$ cat config.mk
export PLATFORM = ihp-sg13g2
export DESIGN_NAME = serial_adder
export DESIGN_NICKNAME = d
export VERILOG_FILES = /design/src/rtl/serial_adder_pkg.sv /design/src/rtl/chunk_adder.sv /design/src/rtl/full_adder.sv /design/src/rtl/serial_adder.sv
export SDC_FILE = /design/constraint.sdc
export NUM_CORES = 1
export LEC_CHECK = 0
export ABC_AREA = 1
export ABC_CLOCK_PERIOD_IN_PS = 4600
export BUFFER_PORTS_ARGS = -buffer_cell sg13g2_buf_4
export CAP_MARGIN = 20
export CORE_ASPECT_RATIO = 1.75
export CORE_UTILIZATION = 60
export DETAILED_ROUTE_END_ITERATION = 12
export PLACE_DENSITY = 0.87
export SETUP_SLACK_MARGIN = 0.2
export SKIP_LAST_GASP = 1
export SLEW_MARGIN = 0
export SYNTH_ARGS = -nofsm -noshare
export SYNTH_HDL_FRONTEND = slang
export SYNTH_SLANG_ARGS = --single-unit
export TNS_END_PERCENT = 5
$ cat constraint.sdc
create_clock -name clk -period 4.6 [get_ports clk]
set_input_delay 0.92 -clock clk [delete_from_list [all_inputs] [get_ports clk]]
set_output_delay 0.92 -clock clk [all_outputs]
set_load 0.02 [all_outputs]
$ cat src/rtl/serial_adder_pkg.sv
// Shared types for the chunked serial adder/subtractor.
// Imported by the top level for its FSM state encoding.
package serial_adder_pkg;

   typedef enum logic [1:0] {
      IDLE,
      BUSY,
      DONE
   } sa_state_t;

endpackage

$ cat src/rtl/chunk_adder.sv
// CHUNK-bit ripple adder built from full_adder cells.
// Exposes the carry into the top cell for signed overflow.
module chunk_adder #(
   parameter int CHUNK = 8
) (
   input  logic [CHUNK-1:0] a,
   input  logic [CHUNK-1:0] b,
   input  logic             c_in,
   output logic [CHUNK-1:0] sum,
   output logic             c_out,
   output logic             c_msb
);

   logic [CHUNK:0] c;

   assign c[0] = c_in;

   for (genvar gi = 0; gi < CHUNK; gi++) begin : g_fa
      full_adder u_fa (
         .a     (a[gi]),
         .b     (b[gi]),
         .c_in  (c[gi]),
         .sum   (sum[gi]),
         .c_out (c[gi+1])
      );
   end

   assign c_out = c[CHUNK];
   assign c_msb = c[CHUNK-1];

endmodule

$ cat src/rtl/full_adder.sv
// One-bit full adder cell.
// Building block of the chunk ripple chain.
module full_adder (
   input  logic a,
   input  logic b,
   input  logic c_in,
   output logic sum,
   output logic c_out
);

   assign sum   = a ^ b ^ c_in;
   assign c_out = (a & b) | (c_in & (a ^ b));

endmodule

$ cat src/rtl/serial_adder.sv
// Multi-cycle adder/subtractor, CHUNK bits per clock.
// Operands shift right through the chunk adder; results fill from the MSB end.
module serial_adder
   import serial_adder_pkg::*;
#(
   parameter int WIDTH = 32,
   parameter int CHUNK = 8
) (
   input  logic             clk,
   input  logic             rst,
   input  logic             start,
   input  logic             op_sub,
   input  logic [WIDTH-1:0] a,
   input  logic [WIDTH-1:0] b,
   input  logic             c_in,
   output logic             ready,
   output logic             valid,
   output logic [WIDTH-1:0] sum,
   output logic             c_out,
   output logic             overflow
);

   localparam int N_CYC = WIDTH / CHUNK;
   localparam int CW    = (N_CYC > 1) ? $clog2(N_CYC) : 1;

   if (CHUNK < 1 || CHUNK > WIDTH || (WIDTH % CHUNK) != 0) begin : g_bad_cfg
      $error("serial_adder: WIDTH must be a multiple of CHUNK");
   end

   sa_state_t        state_q, state_d;
   logic [WIDTH-1:0] a_q, a_d;
   logic [WIDTH-1:0] b_q, b_d;
   logic [WIDTH-1:0] r_q, r_d;
   logic             cy_q, cy_d;
   logic [CW-1:0]    cnt_q, cnt_d;
   logic [WIDTH-1:0] sum_q, sum_d;
   logic             co_q, co_d;
   logic             ov_q, ov_d;

   logic [CHUNK-1:0] ch_sum;
   logic             ch_co;
   logic             ch_msb;
   logic [WIDTH-1:0] r_nxt;
   logic             last;

   chunk_adder #(.CHUNK(CHUNK)) u_chunk (
      .a     (a_q[CHUNK-1:0]),
      .b     (b_q[CHUNK-1:0]),
      .c_in  (cy_q),
      .sum   (ch_sum),
      .c_out (ch_co),
      .c_msb (ch_msb)
   );

   // New chunk enters at the MSB end; oldest bits drop off the bottom.
   assign r_nxt = WIDTH'({ch_sum, r_q} >> CHUNK);
   assign last  = (cnt_q == CW'(N_CYC - 1));

   // Next-state and datapath loads for the IDLE/BUSY/DONE sequence.
   always_comb begin
      state_d = state_q;
      a_d     = a_q;
      b_d     = b_q;
      r_d     = r_q;
      cy_d    = cy_q;
      cnt_d   = cnt_q;
      sum_d   = sum_q;
      co_d    = co_q;
      ov_d    = ov_q;
      unique case (state_q)
         IDLE: begin
            if (start) begin
               a_d     = a;
               b_d     = op_sub ? ~b : b;
               cy_d    = op_sub ? 1'b1 : c_in;
               cnt_d   = '0;
               state_d = BUSY;
            end
         end
         BUSY: begin
            a_d   = a_q >> CHUNK;
            b_d   = b_q >> CHUNK;
            r_d   = r_nxt;
            cy_d  = ch_co;
            cnt_d = cnt_q + CW'(1);
            if (last) begin
               sum_d   = r_nxt;
               co_d    = ch_co;
               ov_d    = ch_msb ^ ch_co;
               state_d = DONE;
            end
         end
         DONE: state_d = IDLE;
         default: state_d = IDLE;
      endcase
   end

   // State and datapath registers; reset aborts any operation in flight.
   always_ff @(posedge clk or posedge rst) begin
      if (rst) begin
         state_q <= IDLE;
         a_q     <= '0;
         b_q     <= '0;
         r_q     <= '0;
         cy_q    <= 1'b0;
         cnt_q   <= '0;
         sum_q   <= '0;
         co_q    <= 1'b0;
         ov_q    <= 1'b0;
      end else begin
         state_q <= state_d;
         a_q     <= a_d;
         b_q     <= b_d;
         r_q     <= r_d;
         cy_q    <= cy_d;
         cnt_q   <= cnt_d;
         sum_q   <= sum_d;
         co_q    <= co_d;
         ov_q    <= ov_d;
      end
   end

   assign ready    = (state_q == IDLE);
   assign valid    = (state_q == DONE);
   assign sum      = sum_q;
   assign c_out    = co_q;
   assign overflow = ov_q;

endmodule

Yosys cells after proc, flatten, opt, wreduce, memory -nomap -nowiden
Index checks and enable logic that the tools add are counted.
- bitwise gates (word level): 42
- equality and inequality tests: 5
- mux-type cells: 13
- add/sub/neg operators: 1
- reduce and logical (&&, ||, !) cells: 5
- operator list (operator ; number):
    one-hot mux 32 bit (2 select lines) ; 2
    two-way mux 32 bit ; 3
    inverter 32 bit ; 1
    XOR 1 bit ; 17
    AND 1 bit ; 16
    OR 1 bit ; 8
    one-hot mux 2 bit (2 select lines) ; 2
    two-way mux 2 bit ; 3
    AND reduction 2 bit ; 3
    == test 2 bit, second input constant ; 2
    inequality test 2 bit, second input constant ; 2
    adder 2 x 1 -> 2 bit, second input constant ; 1
    == test 2 x 1 -> 1 bit, second input constant ; 1
    zero test 2 bit ; 1
    two-way mux 1 bit ; 2
    one-hot mux 1 bit (2 select lines) ; 1
    nonzero test 2 bit ; 1
- register bits after elaboration: 135
- logic and storage cells: 75

Longest topological paths before layout
Gate-level depths: netlist of the first run.
- depth after elaboration: 18
- mapped depth: 18
- gate-level depth less buffers: 18

By module
A second synthesis of the first run with hierarchy kept.
- cells, all modules: 784
- area total of the unflattened synthesis: 12109.3 um^2
- by module, submodules not included (module ; instances ; sequential area each (um^2) ; cells an instance ; area an instance (um^2)):
    serial_adder ; 1 ; 6221.6 ; 696 ; 11398.1
    full_adder ; 8 ; 0.0 ; 11 ; 88.9

Worst setup path after synthesis of the first run
Ideal clock, no wire load.
- path type: input-to-reg
- start: input op_sub
- end: register b_q[25]
- path slack: 2.902 ns
- path buffers: 3
- setup time: 0.123 ns
- arrival: 1.574 ns
- stages: 6
- cell sequence: buf_1 > buf_1 > buf_1 > a21oi_1 > o21ai_1 > o21ai_1
- longest elaborated chain between the ends: 3
- RTL lines (what ; line ; text):
    start, declared ; serial_adder.sv:12 ; input logic op_sub,
    two-way mux 32 bit ; serial_adder.sv:74 ; b_d = op_sub ? ~b : b;
    two-way mux 32 bit ; serial_adder.sv:72 ; if (start) begin
    one-hot mux 32 bit (2 select lines) ; serial_adder.sv:70 ; unique case (state_q)
    end signal, assigned ; serial_adder.sv:103 ; b_q <= '0;
    end signal, assigned ; serial_adder.sv:113 ; b_q <= b_d;
    end, declared ; serial_adder.sv:32 ; logic [WIDTH-1:0] b_q, b_d;
No other way between the ends. The select of a mux whose other input is x is not followed.
A chain may end at the register's enable or synchronous reset.

Worst setup path in the final report of the first run
- start: register state_q[0]
- end: register sum_q[17] (netlist: sum[17])
- longest elaborated chain between the ends: 2
- RTL lines (what ; line ; text):
    start, declared ; serial_adder.sv:30 ; sa_state_t state_q, state_d;
    start signal, assigned ; serial_adder.sv:111 ; state_q <= state_d;
    == test 2 x 1 -> 1 bit ; serial_adder.sv:70 ;
    AND reduction 2 bit (no source line) ; n/a ;
    end signal, assigned ; serial_adder.sv:117 ; sum_q <= sum_d;
    end, declared ; serial_adder.sv:36 ; logic [WIDTH-1:0] sum_q, sum_d;
No other way between the ends.

==> results of run 1 <==
metrics by stage:
stage / power, mW / cells / worst slack (ns) / util (%)
final: 5.37 / 813 / 2.49 / 79.7
after global routing: 5.63 / 813 / 2.31 / 79.7
after CTS: 5.38 / 813 / 2.51 / 79.7
after detailed placement: 3.88 / 763 / 2.42 / 71.0
after global placement: 3.79 / 763 / 2.48 / 71.0
after floorplan: 3.35 / 625 / 1.30 / -
synthesized netlist by cell type, drive strengths merged:
master	count
nand2	67
mux2	16
a21oi	68
o21ai	126
buf	38
dfrbpq	127
nor3	1
inv	69
nand2b	15
nor2	50
a21o	1
xor2	33
a22oi	1
nor2b	2
nand3	4
xnor2	7
routing by layer:
layer,share of wire [%],vias up
Metal4,6.1,2
Metal3,37,194
Metal2,57,2307
Metal5,0.0092,-
Metal1,-,2534
cell type report:
class                           count  share of cell area, %
Sequential cell                   127                   44.8
Multi-Input combinational cell    391                   27.0
Timing Repair Buffer              176                   14.6
Clock buffer                       49                   10.8
Inverter                           69                   2.72
Clock inverter                      1                 0.0392
flip-flops by register name (all words and copies together) (netlist names):
register and flops:
a_q 32, b_q 32, overflow 1, sum 32
r_q 24, cy_q 1, state_q 2, cnt_q 2
c_out 1
cells by family (layout without fill, tap and decap cells):
logic type,after synthesis,after routing
buf+inv,107,295
xor+xnor,40,40
compound gates,196,196
simple gates,139,139
flops,127,127
mux,16,16
power breakdown:
| group | switching [mW] | internal, mW |
|---|---|---|
| registers | 0.186 | 2.23 |
| clock network | 0.404 | 1.03 |
| logic | 0.916 | 0.602 |
path summary, 6_finish.rpt:
kind,startpoint,endpoint,slack [ns],cells past startpoint
worst min register to register,a_q[20]$_DFFE_PP0P_,a_q[20]$_DFFE_PP0P_,0.29,2
min in group asynchronous,rst,a_q[2]$_DFFE_PP0P_,0.87,2
max in group asynchronous,rst,b_q[8]$_DFFE_PP0P_,2.78,6
worst max-delay path,state_q[0]$_DFFE_PP0P_,sum[17]$_DFFE_PP0P_,2.49,10
worst max register to register,state_q[0]$_DFFE_PP0P_,sum[17]$_DFFE_PP0P_,2.49,10
worst min-delay path,a_q[20]$_DFFE_PP0P_,a_q[20]$_DFFE_PP0P_,0.29,2
worst max-delay path, cell delays in order (launching register included):
cell      delay (ns)
dfrbpq_1        0.20
inv_1           0.05
nor2_1          0.24
inv_2           0.13
nor3_1          0.23
buf_1           0.19
buf_1           0.18
buf_1           0.20
buf_1           0.20
buf_1           0.19
mux2_1          0.19
==> summary.md, run 1 <==
| Metric | Value |
|---|---|
| Status | complete, but fails checks |
| Failing checks | max-fanout violations |
| RSZ-0062 raised after global routing | false |
| Post-DP Area | about 12000 um^2 |
| Gpl congestion | between 0.5 and 0.6 |
| XOR/XNOR Fraction of Synth Area | under 10% |
| # setup viols final | 0 |
| Pre-antenna DRT Iters | 5 |
| Fraction of layout cells with a size suffix above 1 | 20.7% |
| Fmax | between 400 and 500 MHz |
| CP Data Required Time | 4.85 ns |
| Yosys top cell area share | ~60% |
| Post-synthesis simple-gate area fraction | about a tenth |
| Worst-path clk slew | 0.02 ns |
| Die Height | roughly 210 um |
| Drt total wl | 21800 um |
| Final ANT Viol Nets | 0 |
| Synth area leader | dfrbpq_1 |
| Compound-Gate Fraction of Synth Area | 16.8% |
| Syn Area/Cell | approximately 17 um^2 |
| GRT overflow | 0 |
| WL Metal2 | between 10000 and 15000 um |
| Clock Tree Buf Depth | 3 |
| Post-Syn Nets | about 690 |
| Setup bufs post-CTS | 0 |
| Area contributors post-synth | dfrbpq_1, o21ai_1, a21oi_1, xor2_1, nand2_1 |
| CP Launch Type | flop |
| Top-Level Pins | ~110 |
| Lkg Pwr | between 300 and 400 nW |
| Largest net degree at the start of global routing | 17 |
| Die Wd | 136 um |
| Max-cap viol count | 0 |
| Mean routed wirelength per cell | 26.8 um |
| Largest family of logic cells by synthesized area | compound AO/OA/AOI/OAI gates |
| Design area | ~14000 um^2 |
| ANT cells | 0 |
| Relative slew margins | between 80% and 90% |
| CTS buffer count | a little under 50 |
| Synth Cell Area | around 11000 um^2 |
| Vias in the first global route | roughly 5000 |
| Metal3 routed WL | around 8000 um |
| VDD IR-drop max | 3150 uV |
| Vias per cell | a little over 6 |
| Minimum clock period | 2.11 ns |
| Core Region | between 15000 and 20000 um^2 |
| Resize count post-CTS | 0 |
| Sink Count | 127 |
| GRT Overall Usage | a little over a tenth |
| Worst Path Arrival | roughly 2.4 ns |
| Fill cell count | roughly 660 |
| Metal4 wire length | ~1300 um |
| Global-route wire length before repair | 34400 um |
| Nets | between 800 and 900 |
| Metal4 GRT Util | less than 1% |
| Die footprint | around 29000 um^2 |
| Cell at the root of the clock tree | buf_8 |
| Post-route DRC | 0 |
| Post-synthesis sequential area ratio | 58.5% |
| Max-fanout violation count | 1 |
| Commonest cells after routing, fill and taps aside | dfrbpq_1, o21ai_1, buf_4, buf_1, inv_1 |
| FF+latch count, synth | 127 |
| Clk Latency, worst-skew pair | 0.37 ns |
| CTS H-Tree Depth | 5 |
| Area of the multi-input gates | between 3000 and 4000 um^2 |
| Pwr dens | about 390 nW/um^2 |
| CTS tree | built |
| Synthesis warning total | 1 |
| Initial core utilization | 61.0% |
| GR Util Metal3 | ~14% |
| Final period util | 45.9% |
| Crit Path Max Fanout | 8 |
| Area grow syn2layout | 30.6% |
| N_taps | 0 |
| IO buf count | approximately 100 |
| # hold bufs at CTS | 0 |
| Hold Fails Final Rpt | 0 |
| CP endpoint kind | flop |
| Initial antenna violation count | 0 |
| Cells after Synth | around 630 |
| Dpl hpwl | 15400 um |
| Clock skew | around 0.010 ns |
| Row count | 46 |
| Metal2 Track Usage GR | roughly 30% |
| Starting DRT DRC Count | about 350 |
| Synth cell types | 20 |
| Slew of the pin with the lowest slew margin | approximately 0.29 ns |
| Register area | ~6200 um^2 |
| GR peak layer | Metal2 |
| WHS | 0.295 ns |
| DR vias | roughly 5000 |
| Setup_tns | 0 ns |
| Crit path kind | reg -> reg |
| Pins Over Slew Limit | 0 |
| Hold crit path type | reg -> reg |
| Multiplexer share of the synthesized area | under 10% |
| Most common cell after layout, fill and taps aside | dfrbpq_1 |
Note: power is estimated with default switching activity, not from simulation.
==> inputs of run 2 (changes only) <==
ABC_AREA = 0   (was 1)
ABC_CLOCK_PERIOD_IN_PS = 2200   (was 4600)
CORE_UTILIZATION = 57   (was 60)
PLACE_DENSITY = 0.82   (was 0.87)
clock period = 2.2 ns   (was 4.6 ns; I/O delays follow)
==> run 2 against run 1 <==
  * The run still ends with max-fanout violations unresolved
  * Maximum frequency rose by 24%
  * Core utilization decreased by 6.2 points
  * Clock power is 110% higher
  * Final cell count is 4.6% lower
  * Design area rose by 3.8%
  * Die area up 9.6%
  * Critical path type unchanged
==> summary.md, run 2 <==
| Metric | Value |
|---|---|
| Top-Level Pins | 105 (unchanged) |
| CTS buffer count | 49 (unchanged) |
| Top sig layer | Metal4 |
| Multiplexer share of the synthesized area | 12.0% (+9.3 points) |
| RR Endpoint | r_q[30]$_DFFE_PP0P_ |
| RSZ-0062 raised after global routing | false |
| Worst Path Arrival | 1.94 ns (-0.42 ns) |
| Crit Path Max Fanout | 8 (unchanged) |
| Crit path kind | reg -> reg |
| CP Cell Sequence | nor2_1 > or3_1 > a221oi_1 > buf_1 > nand4_1 > nand4_1 |
| Post-synthesis simple-gate area fraction | 9.63% (-0.70 points) |
| Die footprint | 31400 um^2 (+9.6%) |
| ANT cells | 0 (unchanged) |
| DR vias | 4949 (-1.7%) |
| Nets | 846 (-4.2%) |
| Reg2reg path depth | 6 (-4) |
| Lkg Pwr | 462 nW (+31%) |
| Failing checks | max-fanout violations |
| Cells after Synth | 598 (-4.3%) |
| Synth cell types | 30 (+50%) |
| CP Data Required Time | 2.44 ns (-2.41 ns) |
| Max-fanout violation count | 1 (unchanged) |
| Row count | 49 (+6.5%) |
| Minimum clock period | 1.70 ns (-0.411 ns) |
| Synth cell count leaders | dfrbpq_1, mux2_1, inv_1 |
| Status | complete, but fails checks |
| Post-route DRC | 0 (unchanged) |
| Relative slew margins | 73.6% (-15 points) |
| Fmax | 588 MHz (+24%) |
| Crit-path slowest cell | a221oi_1 |
| GRT Overall Usage | 9.94% (-0.86 points) |
| GRT overflow | 0 (unchanged) |
| Vias per cell | 6.38 (+2.9%) |
| Die Height | 222 um (+5.0%) |
| Syn Area/Cell | 19.0 um^2 (+11%) |
| Mean routed wirelength per cell | 28.3 um (+5.7%) |
| Hold Fails Final Rpt | 0 (unchanged) |
| Metal4 wire length | 850 um (-36%) |
| XOR/XNOR Fraction of Synth Area | 5.63% (+0.17 points) |
| R2R Setup Slk | 0.50 ns (-1.99 ns) |
| Metal3 routed WL | 9170 um (+15%) |
| Slew of the pin with the lowest slew margin | 0.662 ns (+0.370 ns) |
| WL Metal2 | 11900 um (-4.0%) |
| Fraction of layout cells with a size suffix above 1 | 21.0% (+0.34 points) |
| Initial core utilization | 57.7% (-3.3 points) |
| CTS tree | built |
| Pins Over Slew Limit | 0 (unchanged) |
| Area contributors post-synth | dfrbpq_1, mux2_1, a22oi_1, xnor2_1, a21oi_1 |
| Synthesis warning total | 1 (unchanged) |
| Commonest cells after routing, fill and taps aside | dfrbpq_1, buf_4, mux2_1, buf_1, inv_1 |
| # setup viols final | 0 (unchanged) |
| Crit path capture | r_q[30]$_DFFE_PP0P_ |
| Register area | 6220 um^2 (unchanged) |
| Synth Cell Area | 11300 um^2 (+6.6%) |
| Tot Pwr | 11.5 mW (+110%) |
| Fin util | 73.4% (-6.2 points) |
| Cell at the root of the clock tree | buf_8 |
| Max-cap viol count | 0 (unchanged) |
| Setup bufs post-CTS | 0 (unchanged) |
| Core Region | 19600 um^2 (+13%) |
| Pre-antenna DRT Iters | 4 (-1) |
| VDD IR-drop max | 9050 uV (+190%) |
| Area of the multi-input gates | 4340 um^2 (+16%) |
| Area grow syn2layout | 27.2% |
| Sink Count | 127 (unchanged) |
| Vias in the first global route | 5073 (+0.57%) |
| Largest net degree at the start of global routing | 17 (unchanged) |
| Fill cell count | 786 (+20%) |
| Worst-path clk slew | 0.02 ns (about the same) |
| Post-Syn Nets | 667 (-3.9%) |
| FF+latch count, synth | 127 (unchanged) |
| Resize count post-CTS | 0 (unchanged) |
| Final ANT Viol Nets | 0 (unchanged) |
| Most common cell on crit path | nand4_1 |
| Compound-Gate Fraction of Synth Area | 11.0% (-5.8 points) |
| Count leader, synth | dfrbpq_1 |
| Dpl hpwl | 16300 um (+6.3%) |
| CP endpoint kind | flop |
| IO buf count | 104 (unchanged) |
| Clock skew | 0.00713 ns (-0.00329 ns) |
| Most common cell after layout, fill and taps aside | dfrbpq_1 |
| Primary FF master, synth | dfrbpq_1 |
| Starting DRT DRC Count | 334 (-3.2%) |
| Pwr dens | 794 nW/um^2 (+110%) |
| Gpl congestion | 0.597 (+13%) |
| Reg2reg start | b_q[1]$_DFFE_PP0P_ |
| CTS H-Tree Depth | 5 (unchanged) |
| Final period util | 77.4% (+31 points) |
| Clk Latency, worst-skew pair | 0.37 ns (about the same) |
| Synth area leader | dfrbpq_1 |
| N_taps | 0 (unchanged) |
| # hold bufs at CTS | 0 (unchanged) |
| CP Launch Type | flop |
| CP Launch Point | b_q[1]$_DFFE_PP0P_ |
| Yosys top cell area share | 54.9% (-3.6 points) |
| Initial antenna violation count | 0 (unchanged) |
| Hold crit path type | in -> reg |
| Setup_tns | 0 ns (unchanged) |
| Post-synthesis sequential area ratio | 54.9% (-3.6 points) |
| Largest family of logic cells by synthesized area | multiplexers |
| Die Wd | 142 um (+4.4%) |
| Drt total wl | 22000 um (+0.85%) |
| Slowest stage delay, CP | 0.57 ns (+0.33 ns) |
| Clock Tree Buf Depth | 3 (unchanged) |
| Global-route wire length before repair | 35000 um (+1.7%) |
## run 2: cell types whose count changed after synthesis, sizes merged, moves of 9 or more
cell,change
buf,+12
xor2,-21
a22oi,+42
a21oi,-32
xnor2,+25
inv,-15
a21o,+9
mux2,+59
nand2,-40
o21ai,-102
nand4,+10
and2,+13
nand2b,-14
## run 2: cell type report
class | count | area share, %
clock buffers | 49 | 10.4
clock inverters | 1 | 0.0377
inverters | 54 | 2.09
multi-input cells | 367 | 30.1
flip-flops and latches | 127 | 43.1
repair buffers | 178 | 14.2
## run 2: cells by family after synthesis
group / after synthesis
buffers and inverters: 104
muxes: 75
xor gates and xnor gates: 44
AOI/OAI and AO/OA: 120
and+or+nand+nor: 128
DFF: 127
## run 2: layer usage
metal	global-route usage (%)	vias up
Metal4	0.0440	0
Metal2	26.9	2307
Metal3	14.2	137
Metal1	-	2505
Metal5	0	-
## run 2: how the worst min path moves through the flow
| stage | cells past startpoint | slack (ns) | from | end |
|---|---|---|---|---|
| 6_report | 3 | 0.26 | a[28] | a_q[28]$_DFFE_PP0P_ |
| 5_1_grt | 3 | 0.23 | a[28] | a_q[28]$_DFFE_PP0P_ |
| 4_1_cts | 3 | 0.24 | a[28] | a_q[28]$_DFFE_PP0P_ |
| 3_5_place_dp | 2 | 0.28 | b_q[10]$_DFFE_PP0P_ | b_q[10]$_DFFE_PP0P_ |
| 3_3_place_gp | 2 | 0.27 | a_q[20]$_DFFE_PP0P_ | a_q[20]$_DFFE_PP0P_ |
| 2_1_floorplan | 2 | 0.26 | a_q[16]$_DFFE_PP0P_ | a_q[16]$_DFFE_PP0P_ |
## run 2: metrics by stage
step           instance area, um^2  hold WS, ns  worst slack [ns]  instances
2_1_floorplan                11300        0.262             0.440        598
3_3_place_gp                 12900        0.271             0.646        726
3_5_place_dp                 12900        0.284             0.524        726
4_1_cts                      14400        0.237             0.512        776
5_1_grt                      14400        0.232             0.373        776
6_report                     14400        0.256             0.498        776
## run 2: critical path, delay by kind of cell, from the launching register on
kind	cells	cell delay [ns]
AOI/OAI and AO/OA	1	0.57
buffers and inverters	1	0.25
DFF	1	0.23
and+or+nand+nor	4	0.53
## run 2: power breakdown
part	switching, mW	total [mW]	internal, mW
clock network	0.867	3.02	2.15
registers	0.465	5.11	4.65
logic	1.71	3.32	1.61
==> inputs of run 3 (changes only) <==
ABC_CLOCK_PERIOD_IN_PS = 1450   (was 2200)
CORE_UTILIZATION = 51   (was 57)
PLACE_DENSITY = 0.78   (was 0.82)
clock period = 1.45 ns   (was 2.2 ns; I/O delays follow)
==> run 3 against run 2 <==
  * The run still ends with max-fanout violations unresolved
  * Non-clock buffer count grew 18
  * Power is 53% higher
  * Design area increased by 1.5%
  * Sequential power is 52% higher
  * Global-route usage is 1.1 points lower
  * Clock skew is 0.0028 ns higher
  * Register-to-register slack lost 0.28 ns
  * First-iteration DRC count down 13%
  * Die area rose by 9.3%
  * Critical path depth shrank 3
  * Hold slack worse by 0.15 ns
  * Largest cell class unchanged
  * Largest power group unchanged
==> summary.md, run 3 (synthesized netlist as in run 2, its figures left out) <==
| Metric | Value |
|---|---|
| RR Endpoint | sum[5]$_DFFE_PP0P_ |
| Die Height | 232 um (+4.8%) |
| Initial antenna violation count | 0 (unchanged) |
| Hold Path End | a_q[27]$_DFFE_PP0P_ |
| Slew of the pin with the lowest slew margin | 0.355 ns (-0.308 ns) |
| Most common cell after layout, fill and taps aside | dfrbpq_1 |
| Status | complete, but fails checks |
| Hold Fails Final Rpt | 0 (unchanged) |
| Hold crit path type | in -> reg |
| Net Sw Frac | 26.3% (-0.23 points) |
| CP endpoint kind | output port |
| DR vias | 4995 (+0.93%) |
| Cell at the root of the clock tree | buf_8 |
| Largest net degree at the start of global routing | 17 (unchanged) |
| Dpl hpwl | 16800 um (+2.8%) |
| Design area | 14600 um^2 (+1.5%) |
| Max-cap viol count | 0 (unchanged) |
| GRT Overall Usage | 8.88% (-1.1 points) |
| Crit-path slowest cell | dfrbpq_1 |
| Crit path kind | reg -> out |
| Fraction of layout cells with a size suffix above 1 | 24.2% (+3.2 points) |
| Sink Count | 127 (unchanged) |
| Cell Int Power | 12.9 mW (+54%) |
| Clock group share of total power | 25.9% (-0.5 points) |
| Mean routed wirelength per cell | 27.7 um (-2.0%) |
| Pre-antenna DRT Iters | 4 (unchanged) |
| VDD IR-drop max | 11700 uV (+30%) |
| ANT cells | 0 (unchanged) |
| Lkg Pwr | 570 nW (+23%) |
| Minimum clock period | between 1 and 1.5 ns |
| Area grow syn2layout | 29.0% |
| Clock skew | 0.00996 ns (+0.00283 ns) |
| Fill cell count | 973 (+24%) |
| CTS buffer count | 49 (unchanged) |
| Initial core utilization | 52.4% (-5.3 points) |
| Max-fanout violation count | 1 (unchanged) |
| Top-Level Pins | 105 (unchanged) |
| CP Cell Sequence | buf_2 > nor2_1 > buf_4 |
| Worst Path Arrival | 0.94 ns (-1.00 ns) |
| # setup viols final | 0 (unchanged) |
| Clk Latency, worst-skew pair | 0.37 ns (about the same) |
| R2R Setup Slk | 0.22 ns (-0.28 ns) |
| Relative slew margins | 85.9% (+12 points) |
| Final ANT Viol Nets | 0 (unchanged) |
| Die Wd | 148 um (+4.3%) |
| Starting DRT DRC Count | 291 (-13%) |
| Final period util | between 80% and 90% |
| Nets | 864 (+2.1%) |
| Reg2reg path depth | 6 (unchanged) |
| Reg2reg start | state_q[1]$_DFFE_PP0P_ |
| N_taps | 0 (unchanged) |
| Row count | 51 (+4.1%) |
| Crit Path Max Fanout | 7 (-1) |
| Gpl congestion | 0.556 (-6.7%) |
| Slowest stage delay, CP | 0.21 ns (-0.36 ns) |
| RSZ-0062 raised after global routing | true |
| Min-delay src | a[27] |
| Drt total wl | 22000 um (+0.24%) |
| IO buf count | 104 (unchanged) |
| Setup_tns | 0 ns (unchanged) |
| Pins Over Slew Limit | 0 (unchanged) |
| GRT overflow | 0 (unchanged) |
| Failing checks | max-fanout violations |
| Die footprint | 34300 um^2 (+9.3%) |
| Net Sw Power | 4.62 mW (+52%) |
| Fmax | 810 MHz |
| CP Data Required Time | 1.16 ns (-1.28 ns) |
| Post-route DRC | 0 (unchanged) |
| CP Launch Type | flop |
| Fin util | 67.6% (-5.8 points) |
| Core Region | 21700 um^2 (+10%) |
| CTS H-Tree Depth | 5 (unchanged) |
| Clock Tree Buf Depth | 3 (unchanged) |
| Post-DP Area | 13000 um^2 (+0.98%) |
| Pwr dens | 1200 nW/um^2 (+51%) |
| Logic pwr share | 29.9% (+0.9 points) |
| Vias in the first global route | 5109 (+0.71%) |
| CTS tree | built |
| Sequential power share | 44.2% (-0.5 points) |
| Worst hold path depth | 3 (unchanged) |
| Worst-path clk slew | 0.02 ns (about the same) |
| Commonest cells after routing, fill and taps aside | dfrbpq_1, buf_4, mux2_1, buf_1, inv_1 |
| Vias per cell | 6.29 (-1.4%) |
| Global-route wire length before repair | 34700 um (-0.76%) |
## run 3: cell types whose count changed in the layout (fill, tap and decap cells not counted), sizes merged
cell / delta
buf: +18
## run 3: worst max path at each step
| stage | from | to | slack [ns] | depth (start not counted) |
|---|---|---|---|---|
| global placement | a_q[0]$_DFFE_PP0P_ | sum[30]$_DFFE_PP0P_ | 0.14 | 7 |
| floorplan | b_q[0]$_DFFE_PP0P_ | r_q[30]$_DFFE_PP0P_ | 0.33 | 8 |
| CTS | a_q[0]$_DFFE_PP0P_ | overflow$_DFFE_PP0P_ | 0.16 | 7 |
| global route | b_q[0]$_DFFE_PP0P_ | r_q[30]$_DFFE_PP0P_ | 0.14 | 7 |
| finish | state_q[0]$_DFFE_PP0P_ | ready | 0.22 | 3 |
| detailed placement | b_q[0]$_DFFE_PP0P_ | r_q[30]$_DFFE_PP0P_ | 0.09 | 7 |
## run 3: repair_timing
| action | CTS | global route |
|---|---|---|
| endpoints found under the setup margin | 13 | 37 |
| hold buffers | 0 | 0 |
| gates resized for setup | 3 | 14 |
| pin swaps | 2 | 4 |
| setup buffers | 2 | 4 |
## run 3: final cells by class
class                      instances  area [um^2]  area share, %
inverter                          54          305           2.08
clock inverter                     1         5.44         0.0372
timing repair buffer             196         2240           15.3
clock buffer                      49         1500           10.3
multi-input combinational        367         4350           29.8
sequential                       127         6230           42.6
## run 3: critical path, delay by kind of cell, from the launching register on
family / cells / cell delay [ns]
buffers and inverters: 2 / 0.27
DFF: 1 / 0.21
and+or+nand+nor: 1 / 0.11
## run 3: per-layer routing
layer	up-vias	track usage, %	wire length [um]
Metal1	2555	-	-
Metal2	2291	23.8	12100
Metal3	146	12.6	9020
Metal4	3	0.275	880
Metal5	-	0	30
## run 3: per-stage QoR
step | setup slack [ns] | cells | hold slack (ns) | power, mW
after global placement | 0.142 | 737 | 0.272 | 12.6
after global routing | 0.140 | 794 | 0.0845 | 18.4
after CTS | 0.161 | 790 | 0.0864 | 17.5
after detailed placement | 0.0888 | 738 | 0.277 | 12.8
final | 0.216 | 794 | 0.104 | 17.6
after floorplan | 0.325 | 598 | 0.262 | 11.3
## run 3: power groups by stage
stage	logic, mW	clock network (mW)	registers (mW)
final	5.24	4.55	7.77
after global routing	5.72	4.77	7.90
after detailed placement	5.05	0	7.78
after CTS	5.15	4.57	7.77
after global placement	4.85	0	7.72
after floorplan	3.56	0	7.72
